`src/rtl/fp_mul_pkg.sv`:
```
// Shared constants, operand class enum and format helpers for the FP multiplier.
// Ports: none (package).
package fp_mul_pkg;

   // Bit positions inside the 4-bit flags word {invalid, overflow, underflow, inexact}
   localparam int unsigned FLAG_W         = 4;
   localparam int unsigned FLAG_INVALID   = 3;
   localparam int unsigned FLAG_OVERFLOW  = 2;
   localparam int unsigned FLAG_UNDERFLOW = 1;
   localparam int unsigned FLAG_INEXACT   = 0;

   // Working width of the helper results; callers cast down to the word width
   localparam int unsigned HELPER_W = 64;

   typedef enum logic [1:0] {
      CLS_ZERO = 2'd0,
      CLS_NORM = 2'd1,
      CLS_INF  = 2'd2,
      CLS_NAN  = 2'd3
   } fp_class_e;

   // Exponent bias for an exp_w-bit exponent field
   function automatic logic [HELPER_W-1:0] fp_bias(input int unsigned exp_w);
      return (HELPER_W'(1) << (exp_w - 1)) - HELPER_W'(1);
   endfunction

   // Canonical quiet NaN: sign 0, exponent all ones, only the fraction MSB set
   function automatic logic [HELPER_W-1:0] fp_canon_nan(input int unsigned exp_w,
                                                         input int unsigned man_w);
      logic [HELPER_W-1:0] e_ones;
      e_ones = (HELPER_W'(1) << exp_w) - HELPER_W'(1);
      return (e_ones << man_w) | (HELPER_W'(1) << (man_w - 1));
   endfunction

endpackage

```
`src/rtl/fp_mul_norm_round.sv`:
```
// Final-stage combinational logic: normalise the mantissa product, round,
// apply exception overrides and pack the result word with its flags.
// Build option: FP_MUL_PIPE_ROUND_EN selects round-to-nearest-even,
// otherwise the fraction is truncated (inexact is reported either way).
// Ports:
//   sign_i    - result sign
//   exp_i     - biased exponent sum (signed, EXP_W+2 bits)
//   prod_i    - (MAN_W+1)x(MAN_W+1) significand product
//   cls_i     - result class decided from the operand classes
//   res_c_o   - packed result word
//   flags_c_o - {invalid, overflow, underflow, inexact}
module fp_mul_norm_round
   import fp_mul_pkg::*;
#(
   parameter  int unsigned EXP_W  = 8,
   parameter  int unsigned MAN_W  = 23,
   localparam int unsigned W      = 1 + EXP_W + MAN_W,
   localparam int unsigned E2_W   = EXP_W + 2,
   localparam int unsigned PROD_W = 2 * (MAN_W + 1)
)(
   input  logic                    sign_i,
   input  logic signed [E2_W-1:0]  exp_i,
   input  logic [PROD_W-1:0]       prod_i,
   input  fp_class_e               cls_i,
   output logic [W-1:0]            res_c_o,
   output logic [FLAG_W-1:0]       flags_c_o
);

   localparam logic signed [E2_W-1:0] EXP_MAX  = E2_W'((2 ** EXP_W) - 1);
   localparam logic signed [E2_W-1:0] EXP_ZERO = '0;

   logic [PROD_W-2:0]       low;
   logic [MAN_W-1:0]        frac;
   logic                    guard;
   logic                    sticky;
   logic                    round_up;
   logic [MAN_W:0]          frac_r;
   logic signed [E2_W-1:0]  exp_n;
   logic signed [E2_W-1:0]  exp_f;

   // Normalise, round, then resolve overflow/underflow and special classes
   always_comb begin
      // Product is in [1,4): drop the leading one, shifting left when it sits one bit lower
      low    = prod_i[PROD_W-1] ? prod_i[PROD_W-2:0] : {prod_i[PROD_W-3:0], 1'b0};
      exp_n  = exp_i + signed'(E2_W'(prod_i[PROD_W-1]));
      frac   = low[PROD_W-2 -: MAN_W];
      guard  = low[MAN_W];
      sticky = |low[MAN_W-1:0];
`ifdef FP_MUL_PIPE_ROUND_EN
      round_up = guard & (sticky | frac[0]);
`else
      round_up = 1'b0;
`endif
      // A carry out of the fraction leaves it zero and bumps the exponent
      frac_r = {1'b0, frac} + (MAN_W+1)'(round_up);
      exp_f  = exp_n + signed'(E2_W'(frac_r[MAN_W]));

      res_c_o                 = {sign_i, exp_f[EXP_W-1:0], frac_r[MAN_W-1:0]};
      flags_c_o               = '0;
      flags_c_o[FLAG_INEXACT] = guard | sticky;

      if (exp_f >= EXP_MAX) begin
         res_c_o                   = {sign_i, {EXP_W{1'b1}}, {MAN_W{1'b0}}};
         flags_c_o[FLAG_OVERFLOW]  = 1'b1;
         flags_c_o[FLAG_INEXACT]   = 1'b1;
      end else if (exp_f <= EXP_ZERO) begin
         res_c_o                   = {sign_i, {(W-1){1'b0}}};
         flags_c_o[FLAG_UNDERFLOW] = 1'b1;
         flags_c_o[FLAG_INEXACT]   = 1'b1;
      end

      unique case (cls_i)
         CLS_NAN: begin
            res_c_o                 = W'(fp_canon_nan(EXP_W, MAN_W));
            flags_c_o               = '0;
            flags_c_o[FLAG_INVALID] = 1'b1;
         end
         CLS_INF: begin
            res_c_o   = {sign_i, {EXP_W{1'b1}}, {MAN_W{1'b0}}};
            flags_c_o = '0;
         end
         CLS_ZERO: begin
            res_c_o   = {sign_i, {(W-1){1'b0}}};
            flags_c_o = '0;
         end
         default: ;
      endcase
   end

endmodule

```
`src/rtl/fp_mul_pipe.sv`:
```
// Three-stage pipelined floating-point multiplier with valid/ready handshake.
// S1 unpacks and classifies, S2 multiplies significands, S3 normalises,
// rounds and packs into the output register. A single global stall freezes
// every stage while the output is valid and not accepted.
// Build option: FP_MUL_PIPE_ROUND_EN (round-to-nearest-even; default truncate).
// Ports:
//   clk, reset            - clock, synchronous active-high reset
//   in_valid / in_ready   - operand handshake for a, b
//   a, b                  - operands {sign, exp, frac}
//   out_valid / out_ready - result handshake for mul, flags
//   mul                   - product
//   flags                 - {invalid, overflow, underflow, inexact}
module fp_mul_pipe
   import fp_mul_pkg::*;
#(
   parameter  int unsigned EXP_W = 8,
   parameter  int unsigned MAN_W = 23,
   localparam int unsigned W     = 1 + EXP_W + MAN_W
)(
   input  logic              clk,
   input  logic              reset,
   input  logic              in_valid,
   output logic              in_ready,
   input  logic [W-1:0]      a,
   input  logic [W-1:0]      b,
   output logic              out_valid,
   input  logic              out_ready,
   output logic [W-1:0]      mul,
   output logic [FLAG_W-1:0] flags
);

   localparam int unsigned E2_W   = EXP_W + 2;
   localparam int unsigned SIG_W  = MAN_W + 1;
   localparam int unsigned PROD_W = 2 * SIG_W;
   localparam logic signed [E2_W-1:0] BIAS = signed'(E2_W'(fp_bias(EXP_W)));

   function automatic fp_class_e classify(input logic [EXP_W-1:0] e,
                                          input logic [MAN_W-1:0] f);
      fp_class_e c;
      c = CLS_NORM;
      if (e == '0)      c = CLS_ZERO;
      else if (e == '1) c = (f == '0) ? CLS_INF : CLS_NAN;
      return c;
   endfunction

   // Stage registers
   logic                   s1_valid_q, s2_valid_q, out_valid_q;
   logic                   s1_sign_q, s2_sign_q;
   logic signed [E2_W-1:0] s1_exp_q, s2_exp_q;
   logic [SIG_W-1:0]       s1_siga_q, s1_sigb_q;
   fp_class_e              s1_cls_q, s2_cls_q;
   logic [PROD_W-1:0]      s2_prod_q;
   logic [W-1:0]           mul_q;
   logic [FLAG_W-1:0]      flags_q;

   // Next-state values
   logic                   s1_sign_d;
   logic signed [E2_W-1:0] s1_exp_d;
   logic [SIG_W-1:0]       s1_siga_d, s1_sigb_d;
   fp_class_e              s1_cls_d;
   logic [PROD_W-1:0]      s2_prod_d;
   fp_class_e              cls_a, cls_b;
   logic [W-1:0]           res_c;
   logic [FLAG_W-1:0]      flags_c;

   // Global stall: everything advances only when the output slot can move
   assign in_ready = !(out_valid_q && !out_ready);

   // S1: unpack, sign, biased exponent sum and result class
   always_comb begin
      cls_a     = classify(a[W-2 -: EXP_W], a[MAN_W-1:0]);
      cls_b     = classify(b[W-2 -: EXP_W], b[MAN_W-1:0]);
      s1_sign_d = a[W-1] ^ b[W-1];
      s1_exp_d  = signed'(E2_W'(a[W-2 -: EXP_W])) + signed'(E2_W'(b[W-2 -: EXP_W])) - BIAS;
      s1_siga_d = {1'b1, a[MAN_W-1:0]};
      s1_sigb_d = {1'b1, b[MAN_W-1:0]};
      s1_cls_d  = CLS_NORM;
      if (cls_a == CLS_NAN || cls_b == CLS_NAN ||
          (cls_a == CLS_INF && cls_b == CLS_ZERO) ||
          (cls_a == CLS_ZERO && cls_b == CLS_INF))
         s1_cls_d = CLS_NAN;
      else if (cls_a == CLS_INF || cls_b == CLS_INF)
         s1_cls_d = CLS_INF;
      else if (cls_a == CLS_ZERO || cls_b == CLS_ZERO)
         s1_cls_d = CLS_ZERO;
   end

   // S2: significand product
   assign s2_prod_d = PROD_W'(s1_siga_q) * PROD_W'(s1_sigb_q);

   // S3: normalise / round / pack
   fp_mul_norm_round #(
      .EXP_W (EXP_W),
      .MAN_W (MAN_W)
   ) u_norm_round (
      .sign_i    (s2_sign_q),
      .exp_i     (s2_exp_q),
      .prod_i    (s2_prod_q),
      .cls_i     (s2_cls_q),
      .res_c_o   (res_c),
      .flags_c_o (flags_c)
   );

   // Pipeline registers; reset drops every in-flight slot
   always_ff @(posedge clk) begin
      if (reset) begin
         s1_valid_q  <= 1'b0;
         s1_sign_q   <= 1'b0;
         s1_exp_q    <= '0;
         s1_siga_q   <= '0;
         s1_sigb_q   <= '0;
         s1_cls_q    <= CLS_ZERO;
         s2_valid_q  <= 1'b0;
         s2_sign_q   <= 1'b0;
         s2_exp_q    <= '0;
         s2_prod_q   <= '0;
         s2_cls_q    <= CLS_ZERO;
         out_valid_q <= 1'b0;
         mul_q       <= '0;
         flags_q     <= '0;
      end else if (in_ready) begin
         s1_valid_q  <= in_valid;
         s1_sign_q   <= s1_sign_d;
         s1_exp_q    <= s1_exp_d;
         s1_siga_q   <= s1_siga_d;
         s1_sigb_q   <= s1_sigb_d;
         s1_cls_q    <= s1_cls_d;
         s2_valid_q  <= s1_valid_q;
         s2_sign_q   <= s1_sign_q;
         s2_exp_q    <= s1_exp_q;
         s2_prod_q   <= s2_prod_d;
         s2_cls_q    <= s1_cls_q;
         out_valid_q <= s2_valid_q;
         // Bubbles leave the last result on the bus untouched
         if (s2_valid_q) begin
            mul_q   <= res_c;
            flags_q <= flags_c;
         end
      end
   end

   assign out_valid = out_valid_q;
   assign mul       = mul_q;
   assign flags     = flags_q;

endmodule
```
`config.mk`:
```
export PLATFORM = ihp-sg13g2
export DESIGN_NAME = fp_mul_pipe
export DESIGN_NICKNAME = d
export VERILOG_FILES = /design/src/rtl/fp_mul_pkg.sv /design/src/rtl/fp_mul_norm_round.sv /design/src/rtl/fp_mul_pipe.sv
export SDC_FILE = /design/constraint.sdc
export NUM_CORES = 2
export LEC_CHECK = 0
export ABC_AREA = 1
export BUFFER_PORTS_ARGS = -buffer_cell sg13g2_buf_4
export CORE_MARGIN = 25
export CORE_UTILIZATION = 39
export DETAILED_ROUTE_END_ITERATION = 12
export GPL_ROUTABILITY_DRIVEN = 0
export PLACE_DENSITY_LB_ADDON = 0.3
export SETUP_SLACK_MARGIN = 0.5
export SYNTH_ARGS = -nofsm -noshare
export SYNTH_HDL_FRONTEND = slang
export SYNTH_SLANG_ARGS = --single-unit
```
`constraint.sdc`:
```
create_clock -name clk -period 4.9 [get_ports clk]
set_input_delay 0.245 -clock clk [delete_from_list [all_inputs] [get_ports clk]]
set_output_delay 0.245 -clock clk [all_outputs]
set_load 0.01 [all_outputs]
```
Yosys cells after proc, flatten, opt, wreduce, memory -nomap -nowiden
Index checks and enable logic that the tools add are counted.

storage, ports and cells
  output and inout port bits = 38
  logic and storage cells = 69
  flip-flop bits (word level) = 161

operators by class
  eq/ne operators = 8
  reduce and logical (&&, ||, !) cells = 20
  $lt $le $gt $ge = 2
  $mul = 1
  muxes and demuxes = 18
  bitwise gates (word level) = 3
  $add $sub $neg = 3

operator list
  cell                                                                               number
  32-bit case mux with 3 select lines                                                1
  31-bit 2-to-1 mux                                                                  2
  24-bit by 24-bit multiplier with 48-bit output                                     1
  47-bit 2-to-1 mux                                                                  1
  23-bit logical NOT                                                                 2
  23-bit OR reduction                                                                1
  8-bit equality test, second input constant                                         2
  8-bit logical NOT                                                                  2
  2-bit 2-to-1 mux                                                                   7
  2-bit equality test, second input constant                                         6
  10-bit by 2-bit adder with 10-bit output                                           1
  10-bit by 9-bit >= comparator with 1-bit output, second input constant             1
  10-bit by 1-bit less-or-equal comparator with 1-bit output, second input constant  1
  9-bit by 7-bit subtractor with 10-bit output, second input constant                1
  8-bit by 8-bit adder with 9-bit output                                             1
  4-bit case mux with 2 select lines                                                 1
  2-bit logical NOT                                                                  3
  1-bit 2-to-1 mux                                                                   6
  1-bit logical OR                                                                   5
  1-bit logical AND                                                                  3
  1-bit logical NOT                                                                  2
  2-bit AND reduction                                                                1
  2-bit OR reduction                                                                 1
  1-bit inverter                                                                     1
  other kinds (2)                                                                    2

Longest topological paths before layout
  depth after elaboration = 9
  gate-level depth with buffers = 59
  gate-level depth less buffers = 57

Cells and area by module
From an unflattened synthesis, not the netlist that was laid out.

unflattened totals
  cells, all modules = 4,920
  area total of the unflattened synthesis = 54,015.0 um^2

modules (own cells, without submodules)
  module             cells an instance  sequential area each (um^2)  area an instance (um^2)  times used
  fp_mul_pipe        4,758              7,838.2                      52,574.4                 1
  fp_mul_norm_round  162                0.0                          1,440.6                  1

Least setup slack after synthesis
OpenSTA, ideal clock, no wires.

  path type = register to register
  from = register s1_siga_q[1]
  to = register s2_prod_q[44]
  arrival = 3.613 ns
  library setup time = 0.125 ns
  buffers on the path = 4
  cell stages (with the launch flop) = 43
  path slack = 1.162 ns
  period minus slack after synthesis = 3.738 ns
  path through = dfrbpq_1 buf_16 buf_16 buf_8 nand2_1 xor2_1 xnor2_1 nor2_1 xnor2_1 xor2_1 xnor2_1 xor2_1 xor2_1 xor2_1 xor2_1 a21o_1 xnor2_1 xnor2_1 [... 7 more ...] nand2_2 nand2_2 nand2_2 nand2_2 nand2_2 nand2_2 nand2_2 nand2_2 nand2_2 nand2_2 nand2_2 nand2_2 nand2_2 nand2_2 nand3_1 nand2_2 xor2_1 a21oi_2

on the way
  cells in the longest elaborated chain, start to end = 1

ends and longest elaborated chain
  what                                            line                RTL
  start: declaration                              fp_mul_pipe.sv:50   logic [SIG_W-1:0] s1_siga_q, s1_sigb_q;
  start signal: assignment                        fp_mul_pipe.sv:125  s1_siga_q <= s1_siga_d;
  24-bit by 24-bit multiplier with 48-bit output  fp_mul_pipe.sv:89   assign s2_prod_d = PROD_W'(s1_siga_q) * PROD_W'(s1_sigb_q);
  end signal: assignment                          fp_mul_pipe.sv:131  s2_prod_q <= s2_prod_d;
  end: declaration                                fp_mul_pipe.sv:52   logic [PROD_W-1:0] s2_prod_q;

Every way passes these cells.
A chain may end at the register's enable or synchronous reset.

Worst setup path after layout
  from = register s1_sigb_q[13]
  to = register s2_prod_q[44]

on the way
  cells in the longest elaborated chain, start to end = 1

ends and longest elaborated chain
  what                                            line                RTL
  start: declaration                              fp_mul_pipe.sv:50
  start signal: assignment                        fp_mul_pipe.sv:126  s1_sigb_q <= s1_sigb_d;
  24-bit by 24-bit multiplier with 48-bit output  fp_mul_pipe.sv:89

Every way passes these cells.

==> out/results.tsv <==
stage	metric	value	unit
sta	drv_fanout	1	
synthesis	synth_cells	4956	
die	initial_core_util	39.3	%
critical_path	rr_endpoint	s2_prod_q[44]$_SDFFE_PP0N_	
synthesis	synth_cell_type_count	35	
synthesis	syn_avg_cell_area	11.0	µm²
synthesis	synth_area_leader_cell	dfrbpq_1	
finish	final_layout_size_suffix_gt1_share	9.78	%
die	die_area	0.179	mm²
die	io_pins	106	
finish	multiInputGateArea	0.0400	mm²
power_and_ir_drop	clkPwrFrac	22.4	%
global_route	grt_pass1_vias	28400	
synthesis	synth_area_leaders	dfrbpq_1 14%, xor2_1 13%, nand2_1 13%, xnor2_1 13%, a21oi_1 7.9%	
sta	fin_tns_setup	0	ns
power_and_ir_drop	combinationalPowerShare	54.0	%
cts	cts.clk_slew.worst_paths	0.03	ns
critical_path	slowest_stage	dfrbpq_1	
cts	cts_buffer_depth	3	
finish	n_fill_cell	8900	
route	vias	30100	
synthesis	synth-seq-cells	160	
power_and_ir_drop	sw_frac_of_total	37.1	%
outcome	status	finished, violations left	
finish	regArea	0.00788	mm²
synthesis	synthDominantCellAreaShare	14.4	%
placement	dp_hpwl	99.3	mm
critical_path	path_class	reg -> reg	
synthesis	synth_commonest_cells	965 x nand2_1, 568 x inv_1, 500 x xor2_1, 477 x xnor2_1, 470 x a21oi_1	
global_route	antenna_found_initial	0	
worst_hold_path	whs_path_depth	3	
critical_path	required	5.08	ns
critical_path	worstReg2RegStart	s1_sigb_q[13]$_SDFFE_PP0N_	
route	drc	0	
route	wl	117	mm
power_and_ir_drop	p_per_area	150	mW/mm²
sta	fin_crit	4.37	ns
die	die_y	423	µm
power_and_ir_drop	p_leak	5110	nW
synthesis	synth_ff_type	dfrbpq_1	
sta	finalSetupViolations	0	
route	ant_nets	0	
critical_path	worst-path-max-fanout	8	
synthesis	synth.most_common_cell	nand2_1	
cts	cts_sinks	160	
cts	numCtsBuffers	49	
critical_path	rrSetupSlack	0.53	ns
run	cap_violations	0	
power_and_ir_drop	p_switching	0.00335	W
synthesis	synth-warning-count	1	
sta	worst-slew-pin-transition	0.757	ns
outcome	violations	fanout limit	
worst_hold_path	min_from	in_valid	
sta	min_period_over_period	89.2	%
finish	fin_nets	5558	
global_route	grt_max_degree	17	
route	wl_metal3	46.6	mm
finish	area.growth.synth_to_final	11.2	%
worst_hold_path	hold_path.class	in -> reg	
die	fp.dieW	423	µm
critical_path	crit_path_end_kind	flop	
die	core_area	0.138	mm²
route	wl_metal2	64.9	mm
sta	rsz0062_at_grt	yes	
global_route	grt_use_total	8.23	%
global_route	grt_overflow	0	
sta	slew_violations	0	
placement	io_buffers	105	
cts	cts-htree-levels	5	
critical_path	startpoint_type	flop	
sta	max_freq	229	MHz
sta	hold_viol_final	0	
critical_path	slowest_delay	0.26	ns
power_and_ir_drop	vdd.ir_drop.worst	15.9	mV
cts	cts_tree	built	
cts	clk_latency	0.34	ns
power_and_ir_drop	seqPwrFrac	23.6	%
finish	n_antenna_cell	0	
synthesis	seq_area_frac_synth	14.4	%
sta	finalClockSkew	0.0451	ns
cts	clock-root-buffer	buf_16	
die	nWellTaps	0	
critical_path	crit_top_cell	nand2_2	
power_and_ir_drop	p_int	0.00567	W
power_and_ir_drop	total_power	0.00902	W
route	viasPerCell	5.49	
critical_path	rr_worst_depth	43	
worst_hold_path	min_to	s1_valid_q$_SDFFE_PP0N_	
route	wl_metal4	5.73	mm
die	rows	98	
route	drt_iter0_drc	1510	
route	drt_pass1_iterations	5	
route	wl_per_cell	21.4	µm
sta	relSlewSlack	69.8	%
synthesis	netlist_area	0.0543	mm²
critical_path	crit_arrival	4.55	ns
global_route	grt_pass1_wl	178	mm
[cell type report]
class / count / area share [%]
clock buffer: 49 / 3.68
sequential: 160 / 13.1
tie: 160 / 1.92
timing repair buffer: 569 / 9.73
multi-input combinational: 3965 / 66.3
inverter: 585 / 5.34
[worst max path at each step]
| stage | startpoint | endpoint | cells past startpoint |
|---|---|---|---|
| after CTS | s1_sigb_q[8]$_SDFFE_PP0N_ | s2_prod_q[45]$_SDFFE_PP0N_ | 46 |
| after global placement | s1_siga_q[0]$_SDFFE_PP0N_ | s2_prod_q[44]$_SDFFE_PP0N_ | 41 |
| after floorplan | s1_siga_q[1]$_SDFFE_PP0N_ | s2_prod_q[44]$_SDFFE_PP0N_ | 42 |
| final | s1_sigb_q[13]$_SDFFE_PP0N_ | s2_prod_q[44]$_SDFFE_PP0N_ | 43 |
| after global routing | s1_siga_q[4]$_SDFFE_PP0N_ | s2_prod_q[44]$_SDFFE_PP0N_ | 46 |
| after detailed placement | s1_siga_q[2]$_SDFFE_PP0N_ | s2_prod_q[45]$_SDFFE_PP0N_ | 41 |
[state kept, by name, indices dropped and copies added, names as in the netlist]
| name | cells |
|---|---|
| s1_valid_q | 1 |
| s2_sign_q | 1 |
| s2_valid_q | 1 |
| s2_prod_q | 48 |
| s1_exp_q | 10 |
| s2_cls_q | 2 |
| s1_sigb_q | 23 |
| mul | 32 |
| flags | 4 |
| s1_siga_q | 24 |
| out_valid | 1 |
| s1_sign_q | 1 |
| s1_cls_q | 2 |
| s2_exp_q | 10 |
[power groups by stage]
stage	combinational [W]	sequential, W	clock (W)
detailed placement	0.00448	0.00214	0
finish	0.00487	0.00213	0.00202
global placement	0.00443	0.00214	0
floorplan	0.00387	0.00209	0
global route	0.00538	0.00215	0.00212
CTS	0.00451	0.00213	0.00204
[routing by layer]
metal | track usage, % | vias up | share of wire [%]
Metal1 | - | 16400 | -
Metal2 | 21.2 | 13000 | 55
Metal3 | 12.4 | 691 | 40
Metal4 | 0.194 | 2 | 4.9
Metal5 | 0 | - | 0.0017
[placed cells by master, fill, tap and decap left out, drive strengths merged]
cell	instances
a21oi	487
a21o	84
nor3	14
o21ai	233
nand2b	156
nand3b	4
a22oi	32
nor2	376
xor2	500
nand3	207
nor2b	140
a221oi	1
nand4	13
inv	585
buf	592
xnor2	477
dlygate4sd3	26
nand2	1113
or2	5
dfrbpq	160
tiehi	160
nor4	18
and3	3
and2	102
[repair_timing]
| action | in CTS | in global routing |
|---|---|---|
| pin swaps | 7 | 195 |
| setup endpoints to repair | 10 | 19 |
| endpoints found under the hold margin | 0 | 25 |
| gates resized for setup | 31 | 157 |
| setup buffers | 10 | 182 |
| hold buffers | 0 | 26 |
[kinds of logic (layout without fill, tap and decap cells)]
group,Yosys count,after routing,share of synthesized area [%]
simple gates,2151,2151,32.3
compound gates,837,837,14.8
flops,160,160,14.4
buf+inv,830,1203,12.3
other cells,1,160,0.0134
xor+xnor,977,977,26.1
[critical path: cells and delay by family (launching register included)]
family                 cells  cell delay [ns]
XOR/XNOR                  10             1.52
flip-flops                 1             0.26
buffers and inverters      5             0.55
AND/OR/NAND/NOR           23             1.34
AO/OA/AOI/OAI              5             0.58
[per-stage QoR]
step                      area [µm²]  hold slack [ns]  utilization (%)  setup slack [ns]  cells
final                          60400            0.160             43.7             0.528   5488
after global routing           60400          0.00435             43.7             0.108   5488
after CTS                      57800           0.0285             41.9             0.494   5280
after detailed placement       55400            0.297             40.2             0.321   5221
after global placement         55400            0.280             40.2             0.402   5221
after floorplan                55400            0.266                -              1.16   5115
Note: power is estimated with default switching activity, not from simulation.
